`src/rtl/shifter_and_rotator.sv`:
```
// Single-position shifter/rotator with a registered result.
// select[0] picks direction (0 = left, 1 = right), select[1] picks kind (0 = shift, 1 = rotate).
// Shifts insert FILL_LEFT at the LSB (left) or FILL_RIGHT at the MSB (right).
// Optional feature macro: SAR_ZERO_FLAG_EN adds a registered result-is-zero flag on port zero.
`timescale 1ns / 1ps

module shifter_and_rotator #(
  parameter int unsigned WIDTH      = 8,
  parameter logic        FILL_LEFT  = 1'b0,
  parameter logic        FILL_RIGHT = 1'b1
) (
  input  logic             clk,
  input  logic             rst,
  input  logic [WIDTH-1:0] x,
  input  logic [1:0]       select,
`ifdef SAR_ZERO_FLAG_EN
  output logic             zero,
`endif
  output logic [WIDTH-1:0] y
);

  localparam logic [1:0] SelShl = 2'b00;
  localparam logic [1:0] SelShr = 2'b01;
  localparam logic [1:0] SelRol = 2'b10;
  localparam logic [1:0] SelRor = 2'b11;

  logic [WIDTH-1:0] y_d, y_q;

  // Next result: one-position permutation of x chosen by select.
  always_comb begin
    y_d = '0;
    unique case (select)
      SelShl:  y_d = {x[WIDTH-2:0], FILL_LEFT};
      SelShr:  y_d = {FILL_RIGHT, x[WIDTH-1:1]};
      SelRol:  y_d = {x[WIDTH-2:0], x[WIDTH-1]};
      SelRor:  y_d = {x[0], x[WIDTH-1:1]};
      default: y_d = '0;
    endcase
  end

  // Result register; reset discards whatever was in flight.
  always_ff @(posedge clk) begin
    if (rst) begin
      y_q <= '0;
    end else begin
      y_q <= y_d;
    end
  end

  assign y = y_q;

`ifdef SAR_ZERO_FLAG_EN
  logic zero_q;

  // Zero flag tracks the value being loaded into y_q, so it stays aligned with y.
  always_ff @(posedge clk) begin
    if (rst) begin
      zero_q <= 1'b1;
    end else begin
      zero_q <= (y_d == '0);
    end
  end

  assign zero = zero_q;
`endif

endmodule

```
`config.mk`:
```
export PLATFORM = asap7
export DESIGN_NAME = shifter_and_rotator
export DESIGN_NICKNAME = d
export VERILOG_FILES = /design/src/rtl/shifter_and_rotator.sv
export SDC_FILE = /design/constraint.sdc
export NUM_CORES = 1
export LEC_CHECK = 0
export BUFFER_PORTS_ARGS = -buffer_cell BUFx2_ASAP7_75t_R
export CAP_MARGIN = 0
export CORE_AREA = 2 2 6.1 6.3
export CORNER = TC
export CTS_BUF_LIST = BUFx4_ASAP7_75t_R BUFx8_ASAP7_75t_R BUFx16f_ASAP7_75t_R
export CTS_CLUSTER_SIZE = 40
export DETAILED_ROUTE_END_ITERATION = 6
export DIE_AREA = 0 0 8.1 8.3
export SYNTH_ARGS = -nofsm -noshare
export SYNTH_HDL_FRONTEND = slang
export SYNTH_SLANG_ARGS = --single-unit
```
`constraint.sdc`:
```
# times in ps, capacitances in fF
create_clock -name clk -period 150 [get_ports clk]
set_input_delay 30 -clock clk [delete_from_list [all_inputs] [get_ports clk]]
set_output_delay 30 -clock clk [all_outputs]
set_load 10 [all_outputs]
```
Yosys cells after proc, flatten, opt, wreduce, memory -nomap -nowiden
Index checks and enable logic that the tools add are counted.

storage, ports and cells
  output and inout port bits = 8
  register bits = 8
  word-level logic and storage cells = 6

cells by class
  eq/ne operators = 3
  reduce and logical (&&, ||, !) cells = 1
  muxes and demuxes = 1

operators by type and width
  operator                                       number
  one-hot mux 8 bit (4 select lines)             1
  == test 2 bit, second input constant           2
  == test 2 x 1 -> 1 bit, second input constant  1
  logical NOT 2 bit                              1

Logic depth before layout (Yosys ltp)
Gate-level depths: netlist of run 1.

  word-level depth = 2
  mapped depth = 3

Worst setup path after synthesis of run 1
OpenSTA, ideal clock, no wires.

  path kind = register -> output
  from = reg y_q[0], in the netlist y[0]
  to = out y[0]
  path slack = 28.8 ps
  required time = 120.0 ps
  stages on the path, launching flop included = 2
  data arrival time = 91.2 ps
  cell sequence = DFFHQNx1 INVx1

RTL lines
  element                 RTL line  source
  from (decl)             27        logic [WIDTH-1:0] y_d, y_q;
  from (signal assigned)  46        y_q <= y_d;
  to (decl)               19        output logic [WIDTH-1:0] y

No word-level cell between the ends.

Final worst setup path of run 1
  from = reg y_q[6], in the netlist y[6]
  to = out y[6]

No word-level cell between the ends.

==> results.yml, run 1 <==
clock_tree:
  cts_setup_buffers: 0
  clkSinkCount: 8
  cts-buffers-inserted: 3
  cts_tree: "built"
  ctsHoldBuffers: 0
  h-tree-depth: 1
  clkSlewWorstSetupHoldPaths_ps: 12
  root_buffer: "BUFx4"
  clock_path_buffers: 2
grt:
  grt_usage_pct: 1.671
  grt_max_degree: 10
  grt_pass1_wl_um: 140
  grt_pass1_vias: 326
  gr-total-overflow: 0
timing:
  setup_ws_ps: -11.96
  tightest_slew_ps: 41.81
  max_slew_margin_pct: 86.93
  hold_slack_ps: 18.41
  slew_viol_final: 0
  tns_ps: -84.81
  fmax_ghz: 6.174
  rsz0062_at_grt: "yes"
  setup_viol: 8
  min_period_ps: 162.0
  fin_crit_sh_pct: 108.0
  hold_violations: 0
placed_design:
  place_congestion: 0.4800
  port_buffers: 19
  placed_cells: 91
  place_area_um2: 7.173
logic_synthesis:
  synth_xor_area_share_pct: 0
  yosys_warnings: 1
  synth_fa_ha_area_share_pct: 0
  yosys.area_share.simple_pct: 26.71
  synth_cell_types: 9
  syn-instance-count: 42
  synth_compound_area_share_pct: 15.13
  synth_area_leader_cell: "DFFHQNx1"
  avgSynthCellArea_um2: 0.1170
  synth_comb_area_leader: "simple AND/OR/NAND/NOR gates"
  synth_nets: 54
  yosysTopAreaCellShare_pct: 47.48
  syn_area_um2: 4.913
  yosys-top-cells-area: "DFFHQNx1 47%, AND2x2 23%, AO21x1 11%"
  ys_seq_area_share_pct: 47.48
  yosys_register_bits: 8
pwr:
  power_frac_clock_pct: 32.0
  power_density_mw_per_mm2: 21110
  combPwrFrac_pct: 27.9
  power.leakage_nw: 7.409
  switchingPower_mw: 0.04505
  switching_share_pct: 26.47
  intPower_mw: 0.1252
  seq_power_share_pct: 40.2
  irDropWorstVdd_uv: 4582
setup_path:
  critical_path_class: "flip-flop to primary output"
  critical_path_buf_inv_count: 2
  cp.arrival_ps: 132
  cp_max_fo: 1
  setup.worst_path.start: "y[6]"
  cp_num_cells: 2
  cpLargestDelayFamily: "flip-flops"
  start_kind: "flip-flop"
  cpPeakStageDelay_ps: 48
  crit_slowest_cell: "DFFHQNx1"
  worstPathCellList: "INVx1, BUFx6f"
  cp.required_ps: 120
  endpoint: "y[6]"
  cp-end-kind: "primary output"
floorplanning:
  ios: 20
  rows: 15
  initial_utilization_pct: 30.36
  die_h_um: 8.300
  core_area_um2: 16.18
  die_w_um: 8.100
  die_area_um2: 67.23
cells_and_area:
  num-nets-final: 78
  final-instance-count-excl-fill: 94
  largest_reg_flops: 8
  layout-drive-gt1-share_pct: 59.38
  diodes: 0
  layout_commonest_cell: "AND2x2"
  final_cell_mix: "13 x AND2x2, 11 x BUFx2, 10 x INVx1"
  area_delta_synth_final_pct: 64.11
  fin_area_um2: 8.063
  fillers: 92
detailed_routing:
  route.m3.wl_um: 25
  via_per_inst: 3.564
  totalWireLength_um: 89
  wl_m4_um: 19
  route.antenna.remaining_nets: 0
  m2_length_um: 33
  drt_iter0_markers: 3
  top_layer_used: "M5"
  drtPass1Iterations: 2
  drc: 0
  vias: 335
  wl_per_cell_um: 0.9468
worst_hold_path:
  hold_path.class: "primary input to flip-flop"
run_status:
  status: "complete, but fails checks"
  violations: "negative setup slack"
job:
  maxCapViolCount: 0
## metrics by stage
step / power (mW) / util (%) / worst slack [ps]
CTS: 0.1713 / 49.82 / -12.43
global placement: 0.1113 / 44.32 / 5.915
detailed placement: 0.1113 / 44.32 / 4.646
floorplan: 0.09905 / - / 28.76
global route: 0.1741 / 49.82 / -15.77
finish: 0.1702 / 49.82 / -11.96
## layout make-up
type | instances | area, µm² | area share (%)
multi-input combinational | 23 | 2.056 | 25.50
inverter | 11 | 0.5249 | 6.510
tap | 30 | 0.8748 | 10.85
timing repair buffer | 19 | 1.968 | 24.41
sequential | 8 | 2.333 | 28.93
clock buffer | 3 | 0.3062 | 3.797
## routing by layer
layer	up-vias	track usage, %
M7	-	0
M6	0	0
M5	0	1.929
M4	6	1.620
M3	20	2.228
M2	139	2.799
M1	170	-
## power by group through the flow
stage          registers (mW)  logic [mW]  clock network [mW]
2_1_floorplan          0.0699      0.0292                   0
3_3_place_gp           0.0699      0.0414                   0
3_5_place_dp           0.0700      0.0414                   0
4_1_cts                0.0684      0.0479              0.0550
5_1_grt                0.0685      0.0491              0.0565
6_report               0.0684      0.0474              0.0544
## Yosys cell counts
cell type	n
DFFHQNx1	8
INVx4	1
AO21x1	6
INVx1	10
OR3x1	1
AND2x2	13
OA21x2	1
OA211x2	1
AND3x1	1
## how the worst min path moves through the flow
stage	start	endpoint	slack [ps]	depth (start not counted)
after floorplan	x[6]	y[7]	49	1
after global placement	x[6]	y[7]	67	2
after detailed placement	x[6]	y[7]	67	2
after CTS	x[6]	y[7]	18	2
after global routing	x[6]	y[7]	18	2
final	x[6]	y[7]	18	2
## cell families (layout without fill, tap and decap cells)
kind of cell	count (synthesis)	in the layout
AND/OR/NAND/NOR	15	15
buffers and inverters	11	33
AO/OA/AOI/OAI	8	8
flip-flops	8	8
## repair_timing
item / CTS / global route
pin swaps: 0 / 0
resized for setup: 24 / 0
endpoints found under the setup margin: 8 / 8
Note: power is estimated with default switching activity, not from simulation.
==> run 2: changes to the inputs <==
GPL_TIMING_DRIVEN = 1   (was unset)
PLACE_DENSITY_LB_ADDON = 0.2   (was unset)
SETUP_SLACK_MARGIN = 15.0   (was unset)
==> results.yml, run 2 (synthesis results as in run 1) <==
run_status:
  status: "complete, but fails checks"
  violations: "negative setup slack"
pwr:
  power_frac_clock_pct: 31.8
  seq_power_share_pct: 40.2
  p_total_mw: 0.1701
  power_density_mw_per_mm2: 21100
  switching_share_pct: 26.42
  intPower_mw: 0.1252
  switchingPower_mw: 0.04494
  combPwrFrac_pct: 28.0
  irDropWorstVdd_uv: 4249
  power.leakage_nw: 7.409
placed_design:
  place_congestion: 0.4828
  dp_hpwl_um: 88.90
  port_buffers: 19
  place_area_um2: 7.173
detailed_routing:
  drc: 0
  wl_m4_um: 12
  drt_iter0_markers: 6
  route.m3.wl_um: 30
  totalWireLength_um: 98
  wl_per_cell_um: 1.043
  route.antenna.remaining_nets: 0
  drtPass1Iterations: 2
  vias: 346
  via_per_inst: 3.681
  m2_length_um: 44
floorplanning:
  initial_utilization_pct: 30.36
  die_area_um2: 67.23
  core_area_um2: 16.18
  die_h_um: 8.300
  rows: 15
  die_w_um: 8.100
  ios: 20
worst_hold_path:
  hold_path.class: "primary input to flip-flop"
  hold_depth: 2
clock_tree:
  cts_tree: "built"
  ctsHoldBuffers: 0
  h-tree-depth: 1
  clkSlewWorstSetupHoldPaths_ps: 12
  clkSinkCount: 8
  root_buffer: "BUFx4"
  cts-buffers-inserted: 3
  clock_path_buffers: 2
cells_and_area:
  num-nets-final: 78
  layout-drive-gt1-share_pct: 59.38
  layout_commonest_cell: "AND2x2"
  largest_reg_flops: 8
  diodes: 0
  area_delta_synth_final_pct: 64.11
  fin_area_um2: 8.063
  final_cell_mix: "13 x AND2x2, 11 x BUFx2, 10 x INVx1"
  postLayoutCoreUtil_pct: 49.82
grt:
  grt_max_degree: 10
  grt_pass1_wl_um: 155
  grt_pass1_vias: 379
  gr-total-overflow: 0
  grt_usage_pct: 1.868
setup_path:
  cp.arrival_ps: 131
  cpLargestDelayFamily: "flip-flops"
  setup.worst_path.start: "y[7]"
  cp.required_ps: 120
  crit_slowest_cell: "DFFHQNx1"
  start_kind: "flip-flop"
  critical_path_class: "flip-flop to primary output"
  cpPeakStageDelay_ps: 47
  cp-end-kind: "primary output"
  cp_max_fo: 1
  worstPathCellList: "INVx1, BUFx6f"
  endpoint: "y[7]"
  critical_path_buf_inv_count: 2
  cp_num_cells: 2
timing:
  tightest_slew_ps: 41.87
  fmax_ghz: 6.201
  fin_crit_sh_pct: 107.5
  setup_viol: 8
  hold_violations: 0
  slew_viol_final: 0
  setup_ws_ps: -11.28
  min_period_ps: 161.3
  max_slew_margin_pct: 86.92
  rsz0062_at_grt: "yes"
job:
  maxCapViolCount: 0
==> run 2: cell counts in the layout (fill, tap and decap cells not counted) <==
Identical to the previous run, type by type.
==> run 2: worst min path at each step <==
stage | start | end
finish | x[6] | y[7]
global route | x[6] | y[7]
CTS | x[6] | y[7]
detailed placement | x[6] | y[7]
global placement | x[6] | y[7]
floorplan | x[6] | y[7]
==> run 2: through the flow <==
step,setup WS (ps),setup TNS (ps),hold slack (ps),instances
floorplan,28.76,0,49.14,42
global placement,5.786,0,67.01,91
detailed placement,5.124,0,67.26,91
CTS,-11.72,-90.17,18.44,94
global route,-15.23,-110.9,19.03,94
finish,-11.28,-86.65,18.76,94
==> run 2: layout make-up <==
type,count,area [µm²]
tap,30,0.8748
clock buffer,3,0.3062
sequential,8,2.333
multi-input combinational,23,2.056
fill,98,8.121
inverter,11,0.5249
timing repair buffer,19,1.968
==> run 2: routing by layer <==
metal	vias up	part of all wire, %	GRT usage (%)
M1	170	-	-
M2	147	45	3.675
M3	22	31	2.646
M4	7	12	0.8998
M5	0	10	2.240
M6	0	0	0
M7	-	0	0
==> run 2: power by group through the flow <==
stage / logic [mW] / registers (mW) / clock network [mW]
2_1_floorplan: 0.0292 / 0.0699 / 0
3_5_place_dp: 0.0415 / 0.0700 / 0
5_1_grt: 0.0494 / 0.0685 / 0.0560
6_report: 0.0477 / 0.0684 / 0.0541
3_3_place_gp: 0.0415 / 0.0699 / 0
4_1_cts: 0.0480 / 0.0684 / 0.0547
==> run 2: repair_timing <==
| action | 4_1_cts | 5_1_grt |
|---|---|---|
| setup endpoints to repair | 8 | 8 |
| setup buffers | 0 | 0 |
| gates resized for setup | 24 | 0 |
==> run 3: changes to the inputs <==
CTS_BUF_LIST = unset   (was BUFx4_ASAP7_75t_R BUFx8_ASAP7_75t_R BUFx16f_ASAP7_75t_R)
clock period = 140 ps   (was 150 ps; I/O delays follow)
==> results.yml, run 3 (synthesis results as in run 1) <==
cells_and_area:
  postLayoutCoreUtil_pct: 49.28
  num-nets-final: 78
  final_cell_mix: "14 x BUFx2, 13 x AND2x2, 10 x INVx1"
  layout_commonest_cell: "BUFx2"
  register_area_um2: 2.333
  final-instance-count-excl-fill: 94
  area_delta_synth_final_pct: 62.33
  fin_area_um2: 7.975
  diodes: 0
  multiInputGateArea_um2: 2.056
  largest_reg_flops: 8
  layout-drive-gt1-share_pct: 59.38
  fillers: 95
pwr:
  p_total_mw: 0.1657
  switchingPower_mw: 0.04811
  combPwrFrac_pct: 30.8
  power_frac_clock_pct: 25.0
  seq_power_share_pct: 44.1
  irDropWorstVdd_uv: 4260
  switching_share_pct: 29.03
  power_density_mw_per_mm2: 20780
  intPower_mw: 0.1176
  power.leakage_nw: 7.255
setup_path:
  cp.required_ps: 112
  cp_max_fo: 1
  critical_path_class: "flip-flop to primary output"
  start_kind: "flip-flop"
  cp.arrival_ps: 123
  cp-end-kind: "primary output"
placed_design:
  place_congestion: 0.4828
  port_buffers: 19
  place_area_um2: 7.173
  dp_hpwl_um: 88.90
  placed_cells: 91
floorplanning:
  die_h_um: 8.300
  die_area_um2: 67.23
  die_w_um: 8.100
  core_area_um2: 16.18
  ios: 20
  rows: 15
  initial_utilization_pct: 30.36
worst_hold_path:
  hold_path.class: "primary input to flip-flop"
clock_tree:
  root_buffer: "BUFx2"
  clock_path_buffers: 2
  cts_tree: "built"
  cts-buffers-inserted: 3
  ctsHoldBuffers: 0
  clkSlewWorstSetupHoldPaths_ps: 14
  h-tree-depth: 1
  clkSinkCount: 8
  cts_setup_buffers: 0
timing:
  setup_ws_ps: -10.95
  fin_crit_sh_pct: 107.8
  hold_slack_ps: 25.26
  hold_violations: 0
  fmax_ghz: 6.625
  max_slew_margin_pct: 86.92
  slew_viol_final: 0
  setup_viol: 8
  rsz0062_at_grt: "yes"
  tightest_slew_ps: 41.87
  min_period_ps: 150.9
detailed_routing:
  route.antenna.remaining_nets: 0
  vias: 346
  via_per_inst: 3.681
  drtPass1Iterations: 2
  drt_iter0_markers: 6
  wl_per_cell_um: 1.043
  drc: 0
  totalWireLength_um: 98
run_status:
  violations: "negative setup slack"
  status: "complete, but fails checks"
grt:
  grt_max_degree: 10
  grt_pass1_wl_um: 155
  grt_pass1_vias: 379
  gr-total-overflow: 0
  grt_usage_pct: 1.868
job:
  maxCapViolCount: 0
-- run 3: repair_timing --
action / CTS / global route
gates resized for setup: 24 / 0
setup endpoints to repair: 8 / 8
hold endpoints to repair: 0 / 0
-- run 3: final timing paths --
check	cells after the start	slack (ps)	start	end
hold / removal	2	25	x[6]	y[7]
setup / recovery	2	-11	y[6]	y[6]
-- run 3: worst max-delay path, cell delays in order (launching register included) --
cell      delay (ps)
DFFHQNx1          48
INVx1             14
BUFx6f            24
-- run 3: area by class of cell --
cell class | instances | area share [%]
tap | 30 | 10.97
clock buffer | 3 | 2.742
inverter | 11 | 6.581
sequential | 8 | 29.25
timing repair buffer | 19 | 24.68
multi-input combinational | 23 | 25.78
-- run 3: through the flow --
step	TNS, ps	setup slack [ps]
6_report	-83.77	-10.95
5_1_grt	-113.2	-15.38
4_1_cts	-88.78	-11.49
3_5_place_dp	-2.876	-2.876
3_3_place_gp	-2.215	-2.215
2_1_floorplan	0	20.76
-- run 3: power groups by stage --
| stage | sequential, mW | clock [mW] | combinational [mW] |
|---|---|---|---|
| 2_1_floorplan | 0.0749 | 0 | 0.0313 |
| 3_3_place_gp | 0.0749 | 0 | 0.0445 |
| 3_5_place_dp | 0.0750 | 0 | 0.0444 |
| 4_1_cts | 0.0732 | 0.0421 | 0.0515 |
| 5_1_grt | 0.0732 | 0.0435 | 0.0529 |
| 6_report | 0.0732 | 0.0415 | 0.0511 |
-- run 3: metal layers --
metal	up-vias	track usage [%]	wire, µm
M6	0	0	0
M3	22	2.646	30
M1	170	-	-
M5	0	2.240	10
M4	7	0.8998	12
M2	147	3.675	44
M7	-	0	0
